**src/rtl/spi_serdes.sv**
```systemverilog
// SPI mode-0 slave serializer/deserializer, oversampled into the clk domain.
// Optional macro SPI_MISO_TRISTATE_EN: release spi_MISO to high-Z when not selected.
module spi_serdes #(
  parameter int PACKET_WIDTH = 8
) (
  input  logic                    clk,
  input  logic                    reset,
  input  logic                    spi_SCLK,
  input  logic                    spi_SSEL,
  input  logic                    spi_MOSI,
  output logic                    spi_MISO,
  input  logic [PACKET_WIDTH-1:0] txData,
  input  logic                    load,
  output logic [PACKET_WIDTH-1:0] rxShiftReg,
  output logic                    dataReady
);

  localparam int CW = (PACKET_WIDTH > 1) ? $clog2(PACKET_WIDTH) : 1;

  logic [2:0]              sclk_q, sclk_d;
  logic [2:0]              ssel_q, ssel_d;
  logic [1:0]              mosi_q, mosi_d;
  logic [PACKET_WIDTH-1:0] rx_q, rx_d;
  logic [PACKET_WIDTH-1:0] tx_q, tx_d;
  logic [CW-1:0]           cnt_q, cnt_d;
  logic                    rdy_q, rdy_d;

  logic sclk_rise, sclk_fall, ssel_active, last_bit;

  // Edges come from the two oldest SCLK stages; MOSI's second stage lines up
  // with the stage that reveals the rising edge.
  assign sclk_rise   = sclk_q[1] & ~sclk_q[2];
  assign sclk_fall   = ~sclk_q[1] & sclk_q[2];
  assign ssel_active = ~ssel_q[2];
  assign last_bit    = (cnt_q == CW'(PACKET_WIDTH - 1));

  always_comb begin
    sclk_d = {sclk_q[1:0], spi_SCLK};
    ssel_d = {ssel_q[1:0], spi_SSEL};
    mosi_d = {mosi_q[0], spi_MOSI};
    rx_d   = rx_q;
    tx_d   = tx_q;
    cnt_d  = cnt_q;
    rdy_d  = 1'b0;

    if (!ssel_active) begin
      cnt_d = '0;
    end else if (sclk_rise) begin
      rx_d  = {rx_q[PACKET_WIDTH-2:0], mosi_q[1]};
      cnt_d = last_bit ? '0 : cnt_q + 1'b1;
      rdy_d = last_bit;
    end

    // A parallel load wins over a coincident falling-edge shift.
    if (load) begin
      tx_d = txData;
    end else if (sclk_fall && ssel_active) begin
      tx_d = {tx_q[PACKET_WIDTH-2:0], 1'b0};
    end
  end

  always_ff @(posedge clk or posedge reset) begin
    if (reset) begin
      sclk_q <= 3'b000;
      ssel_q <= 3'b111;
      mosi_q <= 2'b00;
      rx_q   <= '0;
      tx_q   <= '0;
      cnt_q  <= '0;
      rdy_q  <= 1'b0;
    end else begin
      sclk_q <= sclk_d;
      ssel_q <= ssel_d;
      mosi_q <= mosi_d;
      rx_q   <= rx_d;
      tx_q   <= tx_d;
      cnt_q  <= cnt_d;
      rdy_q  <= rdy_d;
    end
  end

  assign rxShiftReg = rx_q;
  assign dataReady  = rdy_q;

`ifdef SPI_MISO_TRISTATE_EN
  assign spi_MISO = ssel_active ? tx_q[PACKET_WIDTH-1] : 1'bz;
`else
  assign spi_MISO = ssel_active ? tx_q[PACKET_WIDTH-1] : 1'b0;
`endif

endmodule

```
**config.mk**
```make
export PLATFORM = ihp-sg13g2
export DESIGN_NAME = spi_serdes
export DESIGN_NICKNAME = d
export VERILOG_FILES = /design/src/rtl/spi_serdes.sv
export SDC_FILE = /design/constraint.sdc
export NUM_CORES = 1
export LEC_CHECK = 0
export ABC_AREA = 1
export BUFFER_PORTS_ARGS = -buffer_cell sg13g2_buf_4
export CORE_MARGIN = 20
export CORE_UTILIZATION = 40
export CTS_CLUSTER_DIAMETER = 120
export DETAILED_ROUTE_END_ITERATION = 8
export PLACE_DENSITY = 0.62
export SYNTH_ARGS = -nofsm -noshare
export SYNTH_HDL_FRONTEND = slang
export SYNTH_SLANG_ARGS = --single-unit
```
**constraint.sdc**
```tcl
create_clock -name clk -period 1.5 [get_ports clk]
set_clock_uncertainty 0.05 [all_clocks]
set_input_delay 0.225 -clock clk [delete_from_list [all_inputs] [get_ports clk]]
set_output_delay 0.225 -clock clk [all_outputs]
set_load 0.02 [all_outputs]
```
**ihp-sg13g2_excerpts/config.mk**
```make
# Some lines of ihp-sg13g2/config.mk
# A value set with ?= is a default, which the design's own settings replace.
export DONT_USE_CELLS += \
sg13g2_lgcp_1 \
sg13g2_sighold \
sg13g2_slgcp_1 \
sg13g2_dfrbp_2
export CORE_MARGIN ?= 17.5
export PLACE_DENSITY ?= 0.65
export MIN_ROUTING_LAYER    ?= Metal2
export MAX_ROUTING_LAYER    ?= Metal5
```
**ihp-sg13g2_excerpts/tech.lef**
```lef
# Some lines of ihp-sg13g2/lef/sg13g2_tech.lef
LAYER Metal2
  TYPE ROUTING ;
  DIRECTION VERTICAL ;
  PITCH 0.48 ;
  WIDTH 0.20 ;
END Metal2
LAYER Metal3
  TYPE ROUTING ;
  DIRECTION HORIZONTAL ;
  PITCH 0.42 ;
  WIDTH 0.20 ;
END Metal3
LAYER Metal4
  TYPE ROUTING ;
  DIRECTION VERTICAL ;
  PITCH 0.48 ;
  WIDTH 0.20 ;
END Metal4
LAYER Metal5
  TYPE ROUTING ;
  DIRECTION HORIZONTAL ;
  PITCH 0.42 ;
  WIDTH 0.20 ;
END Metal5
# Some lines of ihp-sg13g2/lef/sg13g2_stdcell.lef
SITE CoreSite
  CLASS CORE ;
  SIZE 0.48 BY 3.78 ;
END CoreSite
```
**ihp-sg13g2_excerpts/setRC.tcl**
```tcl
# Some lines of ihp-sg13g2/setRC.tcl
# Resistance in kohm and capacitance in pF, per um of wire. Final timing uses extracted values instead.
set_layer_rc -layer Metal2 -resistance 2.53519E-03 -capacitance 1.69121E-04
set_layer_rc -layer Metal3 -resistance 1.54329E-03 -capacitance 1.82832E-04
set_layer_rc -layer Metal4 -resistance 6.31424E-04 -capacitance 1.66454E-04
set_layer_rc -layer Metal5 -resistance 6.84051E-04 -capacitance 8.57431E-05
set_wire_rc -signal -resistance 2.07259E-03 -capacitance 1.73072E-04
set_wire_rc -clock -resistance 2.48603E-03 -capacitance 1.44812E-04
```
**ihp-sg13g2_excerpts/cells.lib**
```liberty
/* Parts of the Liberty data used for synthesis and timing (excerpt, values as in the source). It
   holds, for a selection of cell families, the type with the most total area after synthesis of the
   first run. Some cells of the worst setup path after layout of the first run are included. Delay
   tables are given for some arcs of that path, cut to the rows and columns near its slews and
   loads. Other cells, attributes and tables are omitted. */
/* ihp-sg13g2/lib/sg13g2_stdcell_typ_1p20V_25C.lib */
library (sg13g2_stdcell_typ_1p20V_25C) {
  delay_model : table_lookup;
  capacitive_load_unit (1,pf);
  leakage_power_unit : "1pW";
  time_unit : "1ns";
  voltage_unit : "1V";
  nom_temperature : 25;
  nom_voltage : 1.2;
  operating_conditions (sg13g2_stdcell_typ_1p20V_25C) {
    process : 1;
    temperature : 25;
    voltage : 1.2;
  }
  lu_table_template (TIMING_DELAY_7x7ds1) {
    variable_1 : input_net_transition;
    variable_2 : total_output_net_capacitance;
  }
  cell (sg13g2_buf_1) {
    area : 7.2576;
    pin (X) {
      direction : "output";
      function : "A";
      timing () {
        related_pin : "A";
        timing_sense : positive_unate;
        timing_type : combinational;
        cell_fall (TIMING_DELAY_7x7ds1) {
          index_1 ("0.174, 0.3294, 0.6408");
          index_2 ("0.001, 0.0234, 0.039");
          values ( \
            "0.105421, 0.163464, 0.198522", \
            "0.132725, 0.194589, 0.229552", \
            "0.16867, 0.237272, 0.27227" \
          );
        }
      }
    }
    pin (A) {
      direction : "input";
      capacitance : 0.00226339;
    }
  }
  cell (sg13g2_dfrbpq_1) {
    area : 48.9888;
    cell_leakage_power : 510.516;
    pin (Q) {
      direction : "output";
      function : "IQ";
      timing () {
        related_pin : "CLK";
        timing_sense : non_unate;
        timing_type : rising_edge;
        cell_rise (TIMING_DELAY_7x7ds1) {
          index_1 ("0.0186, 0.0966, 0.174");
          index_2 ("0.001, 0.0234");
          values ( \
            "0.156312, 0.221556", \
            "0.193883, 0.259702", \
            "0.219552, 0.28525" \
          );
        }
      }
    }
    pin (CLK) {
      direction : "input";
      capacitance : 0.00276968;
    }
    pin (D) {
      direction : "input";
      capacitance : 0.00141962;
    }
    pin (RESET_B) {
      direction : "input";
      capacitance : 0.00508666;
    }
    ff (IQ,IQN) {
      clear : "RESET_B'";
      clocked_on : "CLK";
      next_state : "D";
    }
  }
  cell (sg13g2_nand2_1) {
    area : 7.2576;
    cell_leakage_power : 81.2456;
    pin (Y) {
      direction : "output";
      function : "!(A*B)";
      timing () {
        related_pin : "B";
        timing_sense : negative_unate;
        timing_type : combinational;
        cell_fall (TIMING_DELAY_7x7ds1) {
          index_1 ("0.0186, 0.0966");
          index_2 ("0.001, 0.0234");
          values ( \
            "0.0350609, 0.128175", \
            "0.0596944, 0.16506" \
          );
        }
      }
    }
    pin (A) {
      direction : "input";
      capacitance : 0.00288593;
    }
    pin (B) {
      direction : "input";
      capacitance : 0.00297812;
    }
  }
  cell (sg13g2_nand3_1) {
    area : 9.072;
    pin (Y) {
      direction : "output";
      function : "!(A*B*C)";
      timing () {
        related_pin : "A";
        timing_sense : negative_unate;
        timing_type : combinational;
        cell_rise (TIMING_DELAY_7x7ds1) {
          index_1 ("0.0186, 0.0966");
          index_2 ("0.001, 0.0234");
          values ( \
            "0.0256186, 0.0893872", \
            "0.0492942, 0.132368" \
          );
        }
      }
      timing () {
        related_pin : "C";
        timing_sense : negative_unate;
        timing_type : combinational;
        cell_fall (TIMING_DELAY_7x7ds1) {
          index_1 ("0.0186, 0.0966");
          index_2 ("0.001, 0.0234, 0.039");
          values ( \
            "0.0571511, 0.192513, 0.285443", \
            "0.0828929, 0.223763, 0.317191" \
          );
        }
      }
    }
    pin (A) {
      direction : "input";
      capacitance : 0.00287977;
    }
    pin (B) {
      direction : "input";
      capacitance : 0.00300949;
    }
    pin (C) {
      direction : "input";
      capacitance : 0.00297917;
    }
  }
  cell (sg13g2_o21ai_1) {
    area : 9.072;
    cell_leakage_power : 126.64;
    pin (Y) {
      direction : "output";
      function : "!((A1+A2)*B1)";
    }
    pin (A1) {
      direction : "input";
      capacitance : 0.00337155;
    }
    pin (A2) {
      direction : "input";
      capacitance : 0.0033406;
    }
    pin (B1) {
      direction : "input";
      capacitance : 0.00320963;
    }
  }
}
```
After elaboration in Yosys (flattened, before gate mapping). Index checks and enable logic that the tools add are counted.

Flip-flop bits (word level): 28. Word-level logic and storage cells: 26. Input port bits: 14.

$add $sub $neg: 1. Eq/ne operators: 1. Mux-type cells: 8. Bitwise gates (word level): 5. Reductions and logical operators: 4.

Operators with widths (number): 8-bit 2-to-1 mux (2); 3-bit 2-to-1 mux (3); 2-bit nonzero test (2); 3-bit by 1-bit adder with 3-bit output, second input constant (1); 3-bit equality test, second input constant (1); 1-bit 2-to-1 mux (3); 1-bit NOT (3); 1-bit AND (2); 2-bit AND reduction (1); 1-bit logical AND (1).

Logic depth before layout (Yosys ltp). Gate-level depths: netlist of the first run.

Depth in word-level cells: 5. Depth in mapped cells: 6.

Worst setup path before layout of the first run. No wires, ideal clock.

Kind: flip-flop to flip-flop. Start: register sclk_q[1]. End: register cnt_q[0]. Setup time: 0.127 ns. Period minus slack after synthesis: 0.711 ns. Cell stages (with the launch flop): 5. Slack: 0.789 ns. Data arrival time: 0.534 ns. Data required time: 1.323 ns. Cell sequence: dfrbpq_1 -> nand3_1 -> buf_4 -> buf_16 -> o21ai_1.

Longest elaborated chain between the ends: 2.

RTL lines: from (decl) (line 20) `logic [2:0] sclk_q, sclk_d;`; from (signal assigned) (line 72) `sclk_q <= sclk_d;`; 1-bit AND (line 32) `assign sclk_rise = sclk_q[1] & ~sclk_q[2];`; 2-bit nonzero test (no source line); to (signal assigned) (line 77) `cnt_q <= cnt_d;`; to (decl) (line 25) `logic [CW-1:0] cnt_q, cnt_d;`.

No other way between the ends. A chain may end at the register's enable or synchronous reset.

Final worst setup path of the first run.
Start: register ssel_q[2]. End: register tx_q[7].

Longest elaborated chain between the ends: 3.

RTL lines: from (decl) (line 21) `logic [2:0] ssel_q, ssel_d;`; from (signal assigned) (line 73) `ssel_q <= ssel_d;`; 1-bit NOT (no source line); 1-bit logical AND (line 57) `end else if (sclk_fall && ssel_active) begin`; 2-bit nonzero test (no source line); to (signal assigned) (line 76) `tx_q <= tx_d;`; to (decl) (line 24) `logic [PACKET_WIDTH-1:0] tx_q, tx_d;`.

No other way between the ends.

The excerpt's cells in the synthesized netlist of the first run.
Cells by type: dfrbpq_1 (number 28, area 1371.7 um2); nand2_1 (number 34, area 246.8 um2); o21ai_1 (number 13, area 117.9 um2); nand3_1 (number 12, area 108.9 um2); other types (12) (number 39, area 333.8 um2); all cells (number 126, area 2179.1 um2).

Worst setup path after layout of the first run, arc by arc. Loads are pin plus wire capacitance. Wire resistance can move a delay away from a plain table lookup.

Kind: flip-flop to flip-flop. Clock arrival at the launching flip-flop: 0.1882 ns.

Arc by arc: dfrbpq_1 (timing arc CLK -> Q, transitions rise -> rise, input wire delay 0.0000 ns, slew at the input 0.0474 ns, fanout 5, load 0.0215 pF, arc delay 0.2300 ns, output arrival 0.4182 ns); nand3_1 (timing arc C -> Y, transitions rise -> fall, input wire delay 0.0001 ns, slew at the input 0.0944 ns, fanout 6, load 0.0302 pF, arc delay 0.2630 ns, output arrival 0.6812 ns); buf_1 (timing arc A -> X, transitions fall -> fall, input wire delay 0.0004 ns, slew at the input 0.2630 ns, fanout 4, load 0.0158 pF, arc delay 0.1608 ns, output arrival 0.8425 ns); nand3_1 (timing arc A -> Y, transitions fall -> rise, input wire delay 0.0001 ns, slew at the input 0.0625 ns, fanout 1, load 0.0040 pF, arc delay 0.0488 ns, output arrival 0.8914 ns); nand2_1 (timing arc B -> Y, transitions rise -> fall, input wire delay 0.0000 ns, slew at the input 0.0440 ns, fanout 1, load 0.0034 pF, arc delay 0.0536 ns, output arrival 0.9450 ns).

Data arrival time: 0.9450 ns. Data required time: 1.5269 ns. Slack: 0.5818 ns.

==> results.md, run 1 <==
* Run status: complete, no violations
* Number of global-route vias before repair at 882
* R2R cell count at 4
* CP peak stage delay at 0.26 ns
* Critical Path Start Type: flip-flop
* Setup WS pre-CTS at 0.5372 ns
* Via density at 5.247
* TritonCTS clock tree: built
* CP startpoint: ssel_q[2]
* Min Clock Period, post-route at 0.9182 ns
* Max-fanout violation count at 0
* RD Place Congestion at 0.4854
* Setup violators final at 0
* Clock Tree Root: buf_4
* Synth cell types at 16
* IO Count at 24
* Antenna cells at 0
* Syn Inst Count at 126
* Chip width at 113.8 µm
* Worst path cell trace: nand3_1, buf_1, nand3_1, nand2_1
* Worst hold path class: primary input to flip-flop
* RSZ-0062 raised after global routing: false
* Clock slew at reported path FFs at 0.05 ns
* Total CTS buffers at 5
* Core Rows at 18
* Post-synth net total at 140
* Initial Utilization at 0.4361
* Final setup TNS at 0 ns
* First-pass GRT wire length at 5335 µm
* Crit path DAT at 0.95 ns
* Max H-tree Level at 2
* Syn-to-layout area delta at 17.15%
* Worst Path Required at 1.53 ns
* Post-synth top area share at 0.6295
* Post-DRT Antenna Nets at 0
* Crit path buffers/inverters at 1
* Peak supply drop at 5.838 mV
* Worst reg2reg setup slack at 0.58 ns
* HPWL after DPL at 2456 µm
* Final-layout fill cell count at 293
* Tightest Pin Transition at 0.2630 ns
* Clock Path Buffers at 2
* Top cells by count, synth: nand2_1, dfrbpq_1, inv_1
* Avg WL per Cell at 19.75 µm
* Ys flop type: dfrbpq_1
* Die H at 113.8 µm
* Final Max Slew Viols at 0
* Warnings, synthesis at 1
* Max-Cap Viols at 0
* Power Dens Cells at 623.9 nW/µm²
* Most common cell on crit path: nand3_1
* Gr usage total at 0.03871
* Hold buffer count at cts at 0
* Grt total ovfl at 0
* Worst skew pair latency at 0.19 ns
* Pre-antenna DRT Iters at 4
* Mapped cell area at 2179 µm²
* Top Family by Delay on Critical Path: simple AND/OR/NAND/NOR gates
* Leakage Power at 0.1653 µW
* Worst setup endpoint: tx_q[7]
* Sink Count at 28
* Fin crit share at 0.6121
* Flops & latches, synth at 28
* Antenna violations before repair at 0
* CP Depth at 4
* Via count at 829
* Area leader, netlist: dfrbpq_1
* Final WS setup at 0.5818 ns
* WS Path Type: flip-flop to flip-flop
* Worst R2R End: tx_q[7]
* Mapped Avg Cell Area at 17.29 µm²
* Post-cts sizing count at 0
* Port Buffers at 23
* Share of layout cells above drive strength 1 at 0.1962
* Postcts setup bufs at 0
* Fin nets at 174
* # DRC at 0
* Core ar. at 4997 µm²
* Worst Setup End Kind: flip-flop
* Tapcell Cnt at 0
* Largest net degree at the start of global routing at 9
* FF-to-FF Start: ssel_q[2]
* Crit path max fanout at 6
* WL final at 3121 µm
* Count leader, synth: nand2_1
* Detailed Route Iter0 Violations at 44
* CP max stage cell: nand3_1
* Synth top area cells: dfrbpq_1, nand2_1, o21ai_1, nand3_1, inv_1
* Sequential share of the synthesized area at 0.6295
* F_max at 1089 MHz
* Slew HR at 0.8951
* Final Hold Viols at 0
* Pwr Total at 1593 µW
* Die ar. at 12,950 µm²
* Worst Hold Launch: spi_MOSI
per-stage QoR:
step	hold slack, ns	utilization	cell area [µm²]	instances
floorplan	0.1336	-	2179	126
global placement	0.1342	0.4964	2480	153
detailed placement	0.1342	0.4964	2480	153
CTS	0.06027	0.5109	2553	158
global route	0.04819	0.5109	2553	158
finish	0.06852	0.5109	2553	158
power by group:
| part | switching, µW | internal (µW) |
|---|---|---|
| clock | 142 | 123 |
| combinational | 99.2 | 95.4 |
| sequential | 31.6 | 1100 |
cell usage in the layout (no fill, tap or decap):
cell type / count
a21oi_1: 5
buf_1: 9
buf_4: 28
dfrbpq_1: 28
inv_1: 18
inv_2: 1
inv_4: 1
nand2_1: 34
nand2_2: 1
nand2b_1: 1
nand3_1: 12
nor2_1: 5
nor2b_1: 1
o21ai_1: 13
or2_1: 1
worst reg2reg max path: cells and delay by family, from the launching register on:
kind,cells,stage delay [ns]
buffers and inverters,1,0.16
AND/OR/NAND/NOR,3,0.36
flip-flops,1,0.23
flip-flops by register name, indices dropped and copies added, names as in the netlist:
signal,count
dataReady,1
rxShiftReg,8
sclk_q,3
cnt_q,3
tx_q,8
ssel_q,3
mosi_q,2
layer usage:
metal,up-vias,wire length (µm),track usage
Metal3,2,1338,0.06043
Metal4,0,12,0
Metal5,-,0,0
Metal2,349,1770,0.09924
Metal1,478,-,-
how the worst min path moves through the flow:
| stage | end | cells past startpoint | slack (ns) |
|---|---|---|---|
| after global routing | mosi_q[0] | 1 | 0.05 |
| after CTS | mosi_q[0] | 1 | 0.06 |
| after floorplan | mosi_q[1] | 0 | 0.13 |
| after global placement | ssel_q[2] | 0 | 0.13 |
| final | mosi_q[0] | 1 | 0.07 |
| after detailed placement | mosi_q[1] | 0 | 0.13 |
area by class of cell:
class	count	area (µm²)	area share
Clock buffer	5	72.58	0.02843
Inverter	20	116.1	0.04549
Multi-Input combinational cell	73	593.3	0.2324
Sequential cell	28	1372	0.5373
Timing Repair Buffer	32	399.2	0.1564
cell families after synthesis:
family                 count (synthesis)  synth area share
and+or+nand+nor                       55            0.1973
DFF                                   28            0.6295
buffers and inverters                 25           0.09825
AOI/OAI and AO/OA                     18           0.07494
No activity file was read; power rests on OpenSTA's default activity.
==> inputs of run 2 (changes only) <==
--- a/config.mk
+++ b/config.mk
@@ -11,7 +11,7 @@
 export CORE_UTILIZATION = 40
 export CTS_CLUSTER_DIAMETER = 120
 export DETAILED_ROUTE_END_ITERATION = 8
-export PLACE_DENSITY = 0.62
+export PLACE_DENSITY = 0.64
 export SYNTH_ARGS = -nofsm -noshare
 export SYNTH_HDL_FRONTEND = slang
 export SYNTH_SLANG_ARGS = --single-unit
==> constraint.sdc (replaced) <==
create_clock -name clk -period 0.8 [get_ports clk]
set_clock_uncertainty 0.05 [all_clocks]
set_input_delay 0.12 -clock clk [delete_from_list [all_inputs] [get_ports clk]]
set_output_delay 0.12 -clock clk [all_outputs]
set_load 0.02 [all_outputs]
==> results.md, run 2 (synthesized netlist as in run 1, its figures left out) <==
* Worst setup endpoint: spi_MISO (was tx_q[7])
* Post-DRT Antenna Nets at 0 (unchanged)
* Peak supply drop at 7.183 mV (was 5.838 mV)
* Post-route insts no fill at 167 (was 158)
* First-pass GRT wire length at 5644 µm (was 5335 µm)
* Antenna cells at 0 (unchanged)
* Pwr Total at 3024 µW (was 1593 µW)
* Gr usage total at 0.03936 (was 0.03871)
* Chip width at 113.8 µm (unchanged)
* RD Place Congestion at 0.4898 (was 0.4854)
* Die H at 113.8 µm (unchanged)
* Sink Count at 28 (unchanged)
* Crit path DAT at 0.63 ns (was 0.95 ns)
* Worst R2R End: cnt_q[0] (was tx_q[7])
* R2R cell count at 4 (unchanged)
* Clock power share at 0.165 (was 0.167)
* Max-Cap Viols at 0 (unchanged)
* Via density at 5.174 (was 5.247)
* Tapcell Cnt at 0 (unchanged)
* Final Max Slew Viols at 0 (unchanged)
* Core ar. at 4997 µm² (unchanged)
* Final WS setup at -0.001841 ns (was 0.5818 ns)
* Area of the multi-input gates at 620.5 µm² (was 593.3 µm²)
* End-of-flow core utilization at 0.5439 (was 0.5109)
* Syn-to-layout area delta at 24.73% (was 17.15%)
* Clock Path Buffers at 2 (unchanged)
* Commonest non-fill, non-tap cell in the layout: nand2_1 (unchanged)
* Max H-tree Level at 2 (unchanged)
* Share of layout cells above drive strength 1 at 0.3114 (was 0.1962)
* Fin crit share at 1.002
* Reg power frac at 0.705 (was 0.711)
* Critical Path Start Type: flip-flop (unchanged)
* Violated checks: setup timing
* Setup violators final at 1 (was 0)
* Worst Setup End Kind: output pin (was flip-flop)
* Worst reg2reg setup slack at 0.01 ns (was 0.58 ns)
* Most frequent cells in the layout: nand2_1, buf_4, dfrbpq_1 (unchanged)
* Clock Tree Root: buf_4 (unchanged)
* Worst Path Required at 0.63 ns (was 1.53 ns)
* Worst skew pair latency at 0.19 ns (about the same)
* Net switching power of the design at 521.7 µW (was 272.9 µW)
* Crit path max fanout at 3 (was 6)
* Via count at 864 (was 829)
* Grt total ovfl at 0 (unchanged)
* Die ar. at 12,950 µm² (unchanged)
* Initial Utilization at 0.4361 (unchanged)
* Pre-antenna DRT Iters at 4 (unchanged)
* Power Dens Cells at 1112 nW/µm² (was 623.9 nW/µm²)
* RSZ-0062 raised after global routing: true (was false)
* Tightest Pin Transition at 0.1505 ns (was 0.2630 ns)
* Worst Hold Margin at 0.04527 ns (was 0.06852 ns)
* # DRC at 0 (unchanged)
* Slew HR at 0.9400 (was 0.8951)
* Inst Count DP at 156 (was 153)
* Switching share of power at 0.1725 (was 0.1713)
* Total CTS buffers at 5 (unchanged)
* Final-layout fill cell count at 286 (was 293)
* Final Hold Viols at 0 (unchanged)
* FF-to-FF Start: ssel_q[2] (unchanged)
* Port Buffers at 23 (unchanged)
* WS Path Type: flip-flop to output pin (was flip-flop to flip-flop)
* Run status: finished with violations (was complete, no violations)
* Worst hold path class: primary input to flip-flop (unchanged)
* TritonCTS clock tree: built (unchanged)
* Avg WL per Cell at 19.28 µm (was 19.75 µm)
* Clock slew at reported path FFs at 0.05 ns (about the same)
* Combinational share of power at 0.131 (was 0.122)
* WHS Path Cells at 3 (was 1)
* Fin nets at 183 (was 174)
* CP startpoint: ssel_q[2] (unchanged)
* Detailed Route Iter0 Violations at 23 (was 44)
* HPWL after DPL at 2425 µm (was 2456 µm)
* Leakage Power at 0.1582 µW (was 0.1653 µW)
* Max-fanout violation count at 0 (unchanged)
* Largest net degree at the start of global routing at 9 (unchanged)
* Number of global-route vias before repair at 961 (was 882)
* Core Rows at 18 (unchanged)
* Final setup TNS at -0.001841 ns (was 0 ns)
* Register area at 1375 µm² (was 1372 µm²)
* IO Count at 24 (unchanged)
* WL final at 3219 µm (was 3121 µm)
* F_max at 1247 MHz
* Antenna violations before repair at 0 (unchanged)
* Cell Int Power at 2502 µW (was 1320 µW)
* Min Clock Period, post-route at 0.8018 ns
==> run 2: cell types whose count changed in the layout (fill, tap and decap cells not counted), sizes merged <==
| cell | delta |
|---|---|
| buf | +6 |
| dlygate4sd3 | +3 |
==> run 2: worst max-delay path, stage by stage, from the launching register on <==
cell and delay (ns):
dfrbpq_1 0.20, buf_2 0.09, nand2_2 0.05, inv_2 0.04, buf_8 0.07
==> run 2: worst min path at each step <==
stage	startpoint	end	slack, ns
finish	txData[0]	tx_q[0]	0.05
floorplan	spi_MOSI	mosi_q[0]	0.10
global placement	ssel_q[0]	ssel_q[1]	0.13
detailed placement	sclk_q[0]	sclk_q[1]	0.13
global route	txData[0]	tx_q[0]	0.05
CTS	txData[0]	tx_q[0]	0.04
==> run 2: through the flow <==
step	cell area (µm²)	setup WS, ns
floorplan	2181	0.08877
global placement	2509	0.03836
detailed placement	2509	0.006310
CTS	2673	0.0006943
global route	2718	-0.06553
finish	2718	-0.001841
==> run 2: what timing repair did <==
| action | in CTS | in global routing |
|---|---|---|
| pin swaps | 0 | 2 |
| setup buffers | 3 | 0 |
| gates resized for setup | 6 | 14 |
| hold endpoints to repair | 3 | 0 |
| hold buffers | 3 | 0 |
| setup endpoints to repair | 1 | 20 |
==> run 2: power by group through the flow <==
stage | clock network (µW) | logic [µW] | registers, µW
3_3_place_gp | 0 | 372 | 2140
3_5_place_dp | 0 | 377 | 2150
2_1_floorplan | 0 | 150 | 2180
6_report | 498 | 396 | 2130
5_1_grt | 553 | 448 | 2140
4_1_cts | 516 | 398 | 2120
==> run 2: layout make-up <==
cell class                 count  area share
timing repair buffer          41      0.1949
inverter                      20     0.04406
sequential                    28      0.5060
multi-input combinational     73      0.2283
clock buffer                   5     0.02670
==> run 2: per-layer routing <==
metal   global-route usage  vias to the layer above  routed length, µm
Metal3             0.05929                       15               1228
Metal4                   0                        2                 55
Metal2              0.1038                      350               1925
Metal5                   0                        -                 10
Metal1                   -                      497                  -
